<file path="src/rtl/proc_pkg.sv">
`default_nettype none
// ============================================================================
//  Module   : proc_pkg
//  Purpose  : Shared constants and types for the processor control unit:
//             opcode values, time-step encoding and default field widths.
//  Revision : 1.0  initial release
// ============================================================================
package proc_pkg;

  // Default field widths: 3-bit opcode, 3-bit register selects (9-bit IR)
  localparam int OPW_DEF = 3;
  localparam int RW_DEF  = 3;

  // Opcodes; any value with the top bit set is reserved and runs as a no-op
  localparam logic [2:0] OP_MV  = 3'b000;
  localparam logic [2:0] OP_MVI = 3'b001;
  localparam logic [2:0] OP_ADD = 3'b010;
  localparam logic [2:0] OP_SUB = 3'b011;

  // Instruction time steps
  typedef enum logic [1:0] {
    T0 = 2'd0,
    T1 = 2'd1,
    T2 = 2'd2,
    T3 = 2'd3
  } tstep_t;

endpackage
`default_nettype wire

</file>
<file path="src/rtl/proc_ctrl_if.sv">
`default_nettype none
// ============================================================================
//  Module   : proc_ctrl_if
//  Purpose  : Bundle of the control unit's datapath-facing signals. The
//             master side is the control unit; the slave side is the
//             datapath (register file, A/G registers, bus mux, adder).
//  Revision : 1.0  initial release
// ============================================================================
interface proc_ctrl_if
  import proc_pkg::*;
#(
  parameter int OPW = OPW_DEF,
  parameter int RW  = RW_DEF
);
  localparam int NREG = 2 ** RW;
  localparam int IW   = OPW + 2 * RW;

  logic [IW-1:0]   DIN;
  logic            Run;
  logic [NREG-1:0] Rin;
  logic [NREG-1:0] Rout;
  logic            IRin;
  logic            Ain;
  logic            Gin;
  logic            Gout;
  logic            DINout;
  logic            AddSub;
  logic            Done;

  modport master (
    input  DIN, Run,
    output Rin, Rout, IRin, Ain, Gin, Gout, DINout, AddSub, Done
  );

  modport slave (
    output DIN, Run,
    input  Rin, Rout, IRin, Ain, Gin, Gout, DINout, AddSub, Done
  );

endinterface
`default_nettype wire

</file>
<file path="src/rtl/proc_ctrl_dec_onehot.sv">
`default_nettype none
// ============================================================================
//  Module   : dec_onehot
//  Purpose  : RW-bit binary select to 2**RW one-hot decoder with enable.
//             All outputs are 0 while the enable is low.
//  Revision : 1.0  initial release
// ============================================================================
module dec_onehot #(
  parameter int RW = 3
) (
  input  wire logic               i_en,
  input  wire logic [RW-1:0]      i_sel,
  output      logic [2**RW-1:0]   o_onehot
);

  // Decode the select into a single hot bit when enabled
  always_comb begin
    o_onehot = '0;
    if (i_en) begin
      o_onehot[i_sel] = 1'b1;
    end
  end

endmodule
`default_nettype wire

</file>
<file path="src/rtl/proc_ctrl.sv">
`default_nettype none
// ============================================================================
//  Module   : proc_ctrl
//  Purpose  : Control unit for the simple bus processor. Fetches an
//             instruction in T0 and sequences mv/mvi (T1) or add/sub (T1-T3),
//             driving register load enables and bus-source selects. All
//             outputs are combinational decodes of (Tstep, IR, Run).
//  Revision : 1.0  initial release
// ============================================================================
module proc_ctrl
  import proc_pkg::*;
#(
  parameter int OPW = OPW_DEF,
  parameter int RW  = RW_DEF
) (
  input wire logic     clk,
  input wire logic     resetn,
  proc_ctrl_if.master  bus
);

  localparam int NREG = 2 ** RW;
  localparam int IW   = OPW + 2 * RW;

  tstep_t          r_tstep;
  tstep_t          w_tstep_nxt;
  logic [IW-1:0]   r_ir;

  logic [OPW-1:0]  w_op;
  logic [RW-1:0]   w_x;
  logic [RW-1:0]   w_y;
  logic [NREG-1:0] w_x_oh;
  logic [NREG-1:0] w_y_oh;
  logic            w_busy;
  logic            w_fetch;
  logic            w_is_mv;
  logic            w_is_mvi;
  logic            w_is_add;
  logic            w_is_sub;

  // Instruction fields: opcode, then X, then Y
  assign w_op = r_ir[IW-1 -: OPW];
  assign w_x  = r_ir[2*RW-1 -: RW];
  assign w_y  = r_ir[RW-1:0];

  assign w_is_mv  = (w_op == OPW'(OP_MV));
  assign w_is_mvi = (w_op == OPW'(OP_MVI));
  assign w_is_add = (w_op == OPW'(OP_ADD));
  assign w_is_sub = (w_op == OPW'(OP_SUB));

  // Register selects only ever matter outside T0, so the decoders idle there
  assign w_busy  = (r_tstep != T0);
  assign w_fetch = (r_tstep == T0) && bus.Run;

  dec_onehot #(.RW(RW)) u_dec_x (
    .i_en     (w_busy),
    .i_sel    (w_x),
    .o_onehot (w_x_oh)
  );

  dec_onehot #(.RW(RW)) u_dec_y (
    .i_en     (w_busy),
    .i_sel    (w_y),
    .o_onehot (w_y_oh)
  );

  // Time-step register; reset forces T0 so all enables drop immediately
  always_ff @(posedge clk or negedge resetn) begin
    if (!resetn) begin
      r_tstep <= T0;
    end else begin
      r_tstep <= w_tstep_nxt;
    end
  end

  // Instruction register, loaded on the fetch edge only
  always_ff @(posedge clk or negedge resetn) begin
    if (!resetn) begin
      r_ir <= '0;
    end else if (w_fetch) begin
      r_ir <= bus.DIN;
    end
  end

  // Next-step and control-output decode
  always_comb begin
    w_tstep_nxt = r_tstep;
    bus.Rin     = '0;
    bus.Rout    = '0;
    bus.IRin    = 1'b0;
    bus.Ain     = 1'b0;
    bus.Gin     = 1'b0;
    bus.Gout    = 1'b0;
    bus.DINout  = 1'b0;
    bus.AddSub  = 1'b0;
    bus.Done    = 1'b0;

    case (r_tstep)
      T0: begin
        bus.IRin = bus.Run;
        if (bus.Run) begin
          w_tstep_nxt = T1;
        end
      end
      T1: begin
        if (w_is_mv) begin
          bus.Rout    = w_y_oh;
          bus.Rin     = w_x_oh;
          bus.Done    = 1'b1;
          w_tstep_nxt = T0;
        end else if (w_is_mvi) begin
          bus.DINout  = 1'b1;
          bus.Rin     = w_x_oh;
          bus.Done    = 1'b1;
          w_tstep_nxt = T0;
        end else if (w_is_add || w_is_sub) begin
          bus.Rout    = w_x_oh;
          bus.Ain     = 1'b1;
          w_tstep_nxt = T2;
        end else begin
          // Reserved opcode: complete immediately with no side effects
          bus.Done    = 1'b1;
          w_tstep_nxt = T0;
        end
      end
      T2: begin
        bus.Rout    = w_y_oh;
        bus.Gin     = 1'b1;
        bus.AddSub  = w_is_sub;
        w_tstep_nxt = T3;
      end
      T3: begin
        bus.Gout    = 1'b1;
        bus.Rin     = w_x_oh;
        bus.Done    = 1'b1;
        w_tstep_nxt = T0;
      end
      default: begin
        w_tstep_nxt = T0;
      end
    endcase
  end

endmodule
`default_nettype wire
</file>
<file path="src/flat_wrapper.sv">
// flat-port wrapper written by rule: the top's interface ports become plain ports
module proc_ctrl_flat import proc_pkg::*;
#(
  parameter int OPW = OPW_DEF,
  parameter int RW  = RW_DEF
)
  (clk, resetn, bus_DIN, bus_Run, bus_Rin, bus_Rout, bus_IRin, bus_Ain, bus_Gin, bus_Gout, bus_DINout, bus_AddSub, bus_Done);
  proc_ctrl_if #(.OPW(OPW), .RW(RW)) bus_i ();
  input wire logic clk;
  input wire logic resetn;
  input wire logic [$bits(bus_i.DIN)-1:0] bus_DIN;
  input wire logic [$bits(bus_i.Run)-1:0] bus_Run;
  output wire logic [$bits(bus_i.Rin)-1:0] bus_Rin;
  output wire logic [$bits(bus_i.Rout)-1:0] bus_Rout;
  output wire logic [$bits(bus_i.IRin)-1:0] bus_IRin;
  output wire logic [$bits(bus_i.Ain)-1:0] bus_Ain;
  output wire logic [$bits(bus_i.Gin)-1:0] bus_Gin;
  output wire logic [$bits(bus_i.Gout)-1:0] bus_Gout;
  output wire logic [$bits(bus_i.DINout)-1:0] bus_DINout;
  output wire logic [$bits(bus_i.AddSub)-1:0] bus_AddSub;
  output wire logic [$bits(bus_i.Done)-1:0] bus_Done;
  assign bus_i.DIN = bus_DIN;
  assign bus_i.Run = bus_Run;
  assign bus_Rin = bus_i.Rin;
  assign bus_Rout = bus_i.Rout;
  assign bus_IRin = bus_i.IRin;
  assign bus_Ain = bus_i.Ain;
  assign bus_Gin = bus_i.Gin;
  assign bus_Gout = bus_i.Gout;
  assign bus_DINout = bus_i.DINout;
  assign bus_AddSub = bus_i.AddSub;
  assign bus_Done = bus_i.Done;
  proc_ctrl #(.OPW(OPW), .RW(RW)) u_core (.clk(clk), .resetn(resetn), .bus(bus_i));
endmodule
</file>
<file path="config.mk">
export PLATFORM = ihp-sg13g2
export DESIGN_NAME = proc_ctrl_flat
export DESIGN_NICKNAME = d
export VERILOG_FILES = /design/src/rtl/proc_pkg.sv /design/src/rtl/proc_ctrl_if.sv /design/src/rtl/proc_ctrl_dec_onehot.sv /design/src/rtl/proc_ctrl.sv /design/src/flat_wrapper.sv
export SDC_FILE = /design/constraint.sdc
export NUM_CORES = 1
export LEC_CHECK = 0
export BUFFER_PORTS_ARGS = -buffer_cell sg13g2_buf_2
export CAP_MARGIN = 10
export CORE_AREA = 22 22 85 88
export CTS_CLUSTER_DIAMETER = 200
export DETAILED_ROUTE_END_ITERATION = 8
export DIE_AREA = 0 0 107 110
export PLACE_DENSITY_LB_ADDON = 0.3
export SETUP_SLACK_MARGIN = 0.4
export SLEW_MARGIN = 40
export SYNTH_ARGS = -nofsm -noshare
export SYNTH_HDL_FRONTEND = slang
export SYNTH_HIERARCHICAL = 1
export SYNTH_SLANG_ARGS = --single-unit
</file>
<file path="constraint.sdc">
create_clock -name clk -period 0.9 [get_ports clk]
set_input_delay 0.045 -clock clk [delete_from_list [all_inputs] [get_ports clk]]
set_output_delay 0.045 -clock clk [all_outputs]
set_load 0.1 [all_outputs]
</file>
---- Yosys cells after proc, flatten, opt, wreduce, memory -nomap -nowiden ----
Cells that the tools add are included.
operators by class
  reductions and logical operators ........ 7
  div/mod/pow operators ................... 0
  shifts and indexed selects .............. 0
  $lt $le $gt $ge ......................... 4
  bitwise gates (word level) .............. 0
  multipliers ............................. 0
  $add $sub $neg .......................... 0
  multiplexer cells ....................... 33
  eq/ne operators ......................... 7
operators with widths
  kind                                                         count
  2-to-1 mux 8 bit                                             7
  case mux 8 bit (2 select lines)                              2
  2-to-1 mux 1 bit                                             16
  less-than comparator 3 x 4 -> 1 bit (second input constant)  2
  2-to-1 mux 2 bit                                             4
  case mux 2 bit (4 select lines)                              1
  demux 1 bit (select 3 bit)                                   2
  == test 3 x 2 -> 1 bit (second input constant)               2
  >= comparator 3 x 1 -> 1 bit (second input constant)         2
  == test 2 bit (second input constant)                        2
  == test 3 x 1 -> 1 bit (second input constant)               1
  logical AND 1 bit                                            3
  logical NOT 3 bit                                            1
  == test 2 x 1 -> 1 bit (second input constant)               1
  logical NOT 2 bit                                            1
  inequality test 2 bit (second input constant)                1
  case mux 1 bit (2 select lines)                              1
  nonzero test 2 bit                                           1
  logical OR 1 bit                                             1
storage, ports and cells
  bits in writable memories ............... 0
  memories kept ........................... 0
  latch bits .............................. 0
  ROM bits ................................ 0
  bits in registers ....................... 11
  input port bits ......................... 12

---- Logic depth before layout (Yosys ltp) ----
Gate-level depths: netlist of run 1.
  depth after elaboration ................. 9
  depth in mapped cells ................... 5
  mapped depth without buffers ............ 5

---- Modules after synthesis ----
Netlist of run 1, hierarchy kept.
by module, submodules not included
  module      cells each  sequential area each (µm²)  area each (µm²)  instances
  proc_ctrl   87          538.9                       1351.7           1
  dec_onehot  13          0.0                         119.8            2

---- Least setup slack after synthesis of run 1 ----
Ideal clock, no wire load.
  path type ............................... reg2out
  start ................................... register u_core.r_ir[8]
  end ..................................... output port bus_AddSub
  arrival ................................. 1.562 ns
  setup slack ............................. -0.707 ns
  buffers on the path ..................... 0
  cell stages (with the launch flop) ...... 3
  required time ........................... 0.855 ns
  cells stage by stage .................... dfrbpq_1 nand2b_1 nor4_1
on the way
  word-level cells in the longest chain between the ends .. 2
RTL lines
  what                      line                source
  start: declaration        proc_ctrl.sv:26     logic [IW-1:0] r_ir;
  start signal: assignment  proc_ctrl.sv:80     r_ir <= bus.DIN;
  == test 3 x 2 -> 1 bit    proc_ctrl.sv:48     assign w_is_sub = (w_op == OPW'(OP_SUB));
  2-to-1 mux 1 bit          proc_ctrl.sv:97     case (r_tstep)
  end: declaration          flat_wrapper.sv:20  output wire logic [$bits(bus_i.AddSub)-1:0] bus_AddSub;
Every way passes these cells.

---- Final worst setup path of run 1 ----
  start ................................... register u_core.r_tstep[0]
  end ..................................... output port bus_Rout[5]
on the way
  word-level cells in the longest chain between the ends .. 6
  elaborated cells between the ends (all ways) .. 9
RTL lines
  what                                 line                        source
  start: declaration                   proc_ctrl.sv:24             tstep_t r_tstep;
  start signal: assignment             proc_ctrl.sv:71             r_tstep <= w_tstep_nxt;
  nonzero test 2 bit                   proc_ctrl.sv:51             assign w_busy = (r_tstep != T0);
  2-to-1 mux 8 bit                     proc_ctrl_dec_onehot.sv:19  if (i_en) begin
  2-to-1 mux 8 bit                     proc_ctrl.sv:115            end else if (w_is_add || w_is_sub) begin
  2-to-1 mux 8 bit                     proc_ctrl.sv:110            end else if (w_is_mvi) begin
  2-to-1 mux 8 bit                     proc_ctrl.sv:105            if (w_is_mv) begin
  case mux 8 bit (2 select lines) (*)  proc_ctrl.sv:97
  end: declaration                     flat_wrapper.sv:14          output wire logic [$bits(bus_i.Rout)-1:0] bus_Rout;
Every way passes the cells marked *; elsewhere a longest branch is shown, timed or not.

==> results of run 1 <==
-- registers in the layout (all words and copies together) (netlist names) --
signal          cells
u_core/r_tstep      2
u_core/r_ir         9
-- power by group through the flow --
stage | logic, mW | registers [mW] | clock network, mW
after detailed placement | 2.16 | 1.16 | 0
after global routing | 2.74 | 1.19 | 0.183
final | 2.62 | 1.16 | 0.166
after floorplan | 1.33 | 1.13 | 0
after CTS | 2.25 | 1.16 | 0.168
after global placement | 2.11 | 1.14 | 0
-- worst max-delay path, cell delays in order, from the launching register on --
cell and delay (ps):
dfrbpq_2 190, buf_2 100, nor2b_2 160, buf_1 100, buf_1 70, nand4_1 90
nand3_1 120, buf_16 120
-- synth_stat cells --
library cell,count,area (um2)
nand4_1,16,174
inv_1,6,32.7
or2_1,4,36.3
nor2_1,15,109
buf_8,2,47.2
nand2b_1,6,54.4
nand2b_2,2,29.0
dfrbpq_1,11,539
nor4_1,1,10.9
nor3_1,3,27.2
nand2_1,2,14.5
mux2_1,9,163
nor2b_2,1,12.7
and2_1,8,72.6
inv_2,1,7.26
nor2_2,1,10.9
o21ai_1,1,9.07
nand2_2,2,21.8
buf_2,2,18.1
nand3_1,16,145
nor3_2,2,32.7
a21oi_2,1,14.5
a21oi_1,1,9.07
-- per-layer routing --
layer | vias to the layer above | share of wire | wire length (um) | GRT usage
Metal5 | - | 0 | 0 | 0
Metal4 | 0 | 0.046 | 229 | 0
Metal3 | 55 | 0.36 | 1780 | 0.0650
Metal2 | 502 | 0.60 | 3000 | 0.157
Metal1 | 555 | - | - | -
-- how the worst max path moves through the flow --
stage | from | to | slack, ps | cells past startpoint
6_report | u_core/r_tstep[0] | bus_Rout[5] | -270 | 7
5_1_grt | u_core/r_tstep[0] | bus_Rout[4] | -390 | 7
4_1_cts | u_core/r_tstep[0] | bus_Rout[3] | -220 | 6
3_5_place_dp | u_core/r_tstep[1] | bus_Rout[1] | -90 | 6
3_3_place_gp | u_core/r_tstep[1] | bus_Rout[1] | -40 | 6
2_1_floorplan | u_core/r_tstep[0] | bus_Rout[2] | -320 | 5
-- layout make-up --
class / instances / share of cell area
multi-input cells: 91 / 0.326
flip-flops and latches: 11 / 0.170
clock buffers: 3 / 0.00846
clock inverters: 1 / 0.00169
repair buffers: 73 / 0.475
inverters: 7 / 0.0197
-- cells by family (layout without fill, tap and decap cells) --
logic type             count (synthesis)  count (layout)  share of synthesized area
and+or+nand+nor                       79              79                      0.472
DFF                                   11              11                      0.339
buffers and inverters                 11              84                     0.0661
muxes                                  9               9                      0.103
AOI/OAI and AO/OA                      3               3                     0.0205
-- layout by cell type, fill, tap and decap left out, drive strengths merged --
cell	n
o21ai	1
nand2	4
or2	4
buf	76
nor4	1
nand2b	8
nor2	16
a21oi	2
and2	8
dfrbpq	11
nand3	16
nor3	5
nand4	16
inv	8
nor2b	1
mux2	9
-- timing repair --
action,CTS,global route
setup endpoints to repair,34,34
pin swaps,12,29
setup buffers,2,13
resized for setup,13,21
==> metrics, run 1 <==
Iteration-0 DRC Markers 61; CP Class register to output pin; synthesized area 1590 um2; I/O pin total 35; tap cell count 0; CTS tree done; CP max FO 4; leakage power 101 nW; number of stages on the worst hold path 2; dpl cells 167; clock sink count 11; TritonRoute pass-1 iters 4; actual transition at the worst max-transition pin 224 ps; gate count of the mapped netlist 113; largest buffer count on any clock path 2; H-tree depth 1; row count 17; GR Util All Layers 0.0528; GRT overflow 0; DR DRC count 0; Chip Width 107 um; clock power share 0.042; clock skew 3.34 ps; Syn Nets 125; drt via density 5.98; antenna-violating nets left 0; final worst slack -272 ps; post-synthesis register bit count 11; max_cap viols 0; die height 110 um; total chip power 3.94 mW; Pint 2.27 mW; RR Startpoint u_core/r_tstep[0]; Layout Cells excl Fill 186; Final period util 1.30; RR Endpoint u_core/r_ir[1]; Final #Nets 199; dpl hpwl 3590 um; Initial Utilization 0.394; Sw Share 0.424; Hold Fails Final Rpt 0; Die ar. 11800 um2; Placer Congestion 0.503; max-fanout violation count 0; clock slew at reported path FFs 60 ps; final instance area 3220 um2; RSZ-0062 raised after global routing yes; syn avg cell area 14.1 um2; HP Start bus_DIN[3]; post-cts hold buffer count 0; power per cell area 1220 nW/um2; worst-skew pair later-pin latency 160 ps; Data arrival, critical path 1130 ps; fillcell total 148; Ys Warns 6; Num CTS Buffers 3; Final Max Slew Viols 0; FMAX 853 MHz; Seq. cell area 546 um2; Reg2Reg Setup Slack -30 ps; input/output buffers 34; post-placement setup slack -86.6 ps; CP required 850 ps; antenna cells 0; hold crit path type input port to register; drt wl/cell 26.9 um; hold path endpoint u_core/r_ir[3]; sequential share of power 0.294; vias in the first global route 1006; setup TNS -3620 ps; initial antenna violation count 0; utilization after layout 0.797; Max-slew headroom 0.911; net switching power figure 1.67 mW; status finished, violations left; Routed Wire Length 5000 um; IR drop worst, VDD 15400 uV; proportion of layout cells with a drive suffix above 1 0.516; multi-input logic area 1050 um2; Final Critical Period 1170 ps; Area growth syn-to-layout 102%; Yosys cell types 23; combinational share of power 0.664; Area after DPL 2880 um2; total core area 4040 um2; CP endpoint kind output pin; final setup vio count 27; startpoint types register; first-pass GRT wire length 6770 um; largest net degree at the start of global routing 9; worst reg2reg path depth 5; Fin Hold WS 65.0 ps; post-synthesis sequential area ratio 0.339; failing checks setup timing; DR vias 1112; root buffer cell buf_2
Power figures use the tool's default switching activity.
==> inputs of run 2 (changes only) <==
--- a/config.mk
+++ b/config.mk
@@ -12,7 +12,7 @@
 export DETAILED_ROUTE_END_ITERATION = 8
 export DIE_AREA = 0 0 107 110
 export PLACE_DENSITY_LB_ADDON = 0.3
-export SETUP_SLACK_MARGIN = 0.4
+export SETUP_SLACK_MARGIN = 0.02
 export SLEW_MARGIN = 40
 export SYNTH_ARGS = -nofsm -noshare
 export SYNTH_HDL_FRONTEND = slang
==> constraint.sdc (replaced) <==
create_clock -name clk -period 1.3 [get_ports clk]
set_input_delay 0.065 -clock clk [delete_from_list [all_inputs] [get_ports clk]]
set_output_delay 0.065 -clock clk [all_outputs]
set_load 0.1 [all_outputs]
==> metrics, run 2 (same netlist as run 1, synthesis figures left out) <==
status finished clean; actual transition at the worst max-transition pin 246 ps; final setup vio count 0; I/O pin total 35; initial antenna violation count 0; GR Util All Layers 0.0468; Initial Utilization 0.394; Placer Congestion 0.512; Final Max Slew Viols 0; first-pass GRT wire length 6080 um; DR vias 941; setup TNS 0 ps; proportion of layout cells with a drive suffix above 1 0.357; Data arrival, critical path 1130 ps; clock slew at reported path FFs 70 ps; Area growth syn-to-layout 29.6%; WL Metal2 1920 um; antenna-violating nets left 0; CP max FO 7; Metal3 wire length 1720 um; CP endpoint kind output pin; Routed Wire Length 3770 um; DR DRC count 0; CTS tree done; tap cell count 0; hold crit path type input port to register; Die ar. 11800 um2; power per cell area 974 nW/um2; drt wl/cell 24.0 um; post-cts hold buffer count 0; Largest regs u_core/r_ir x9, u_core/r_tstep x2; worst-skew pair later-pin latency 170 ps; total chip power 2.01 mW; most frequent cells in the layout buf_2, nand4_1, nand3_1; vias in the first global route 988; commonest non-fill, non-tap cell in the layout buf_2; Iteration-0 DRC Markers 101; Final period util 0.920; root buffer cell buf_2; Chip Width 107 um; die height 110 um; Max-slew headroom 0.902; largest buffer count on any clock path 2; H-tree depth 1; Area after DPL 1910 um2; drt via density 5.99; clock sink count 11; clock skew 6.59 ps; Final #Nets 170; FMAX 837 MHz; max_cap viols 0; dpl hpwl 3130 um; leakage power 135 nW; Num CTS Buffers 3; CP required 1240 ps; GRT overflow 0; Final Critical Period 1200 ps; startpoint types register; Metal4 Wirelength 125 um; input/output buffers 34; Hold Fails Final Rpt 0; final instance area 2060 um2; Largest register FFs 9; post-placement setup slack 121 ps; row count 17; final worst slack 105 ps; RSZ-0062 raised after global routing no; total core area 4040 um2; IR drop worst, VDD 9710 uV; max-fanout violation count 0; TritonRoute pass-1 iters 4; CP Class register to output pin; antenna cells 0; largest net degree at the start of global routing 9; Biggest register u_core/r_ir
-- run 2: timing repair --
| action | in CTS | in global routing |
|---|---|---|
| setup buffers | 0 | 2 |
| pin swaps | 0 | 2 |
| cloned | 0 | 0 |
| resized for setup | 10 | 7 |
| setup endpoints to repair | 9 | 9 |
-- run 2: per-layer routing --
layer,up-vias,GRT usage,part of all wire
Metal1,494,-,-
Metal2,427,0.122,0.51
Metal3,20,0.0710,0.46
Metal4,0,0,0.033
Metal5,-,0,0
-- run 2: area by class of cell --
cell class | count | area [um2]
sequential | 11 | 543
timing repair buffer | 44 | 463
fill | 249 | 1980
clock inverter | 1 | 5.44
clock buffer | 3 | 27.2
inverter | 7 | 39.9
multi-input combinational | 91 | 985
-- run 2: critical path, stage by stage, from the launching register on --
cell	delay (ps)
dfrbpq_2	220
or2_2	180
buf_1	90
or2_1	200
inv_1	60
buf_2	220
-- run 2: where the power goes --
group          internal [mW]  switching (mW)
registers              0.676           0.125
logic                  0.351           0.738
clock network         0.0485          0.0718
-- run 2: stage by stage --
stage	hold WS, ps	cells	utilization
2_1_floorplan	162	113	-
3_3_place_gp	256	151	0.474
3_5_place_dp	259	151	0.474
4_1_cts	72.9	155	0.493
5_1_grt	64.2	157	0.511
6_report	80.3	157	0.511
-- run 2: final timing paths --
check | from | endpoint | slack, ps | cells after the start
worst max-delay path | u_core/r_tstep[1] | bus_IRin | 100 | 5
worst min-delay path | bus_DIN[7] | u_core/r_ir[7] | 80 | 2
worst max register to register | u_core/r_tstep[1] | u_core/r_ir[1] | 200 | 5
worst min register to register | u_core/r_ir[6] | u_core/r_ir[6] | 330 | 1
max in group asynchronous | resetn | u_core/r_ir[8] | 900 | 2
min in group asynchronous | resetn | u_core/r_ir[3] | 90 | 1
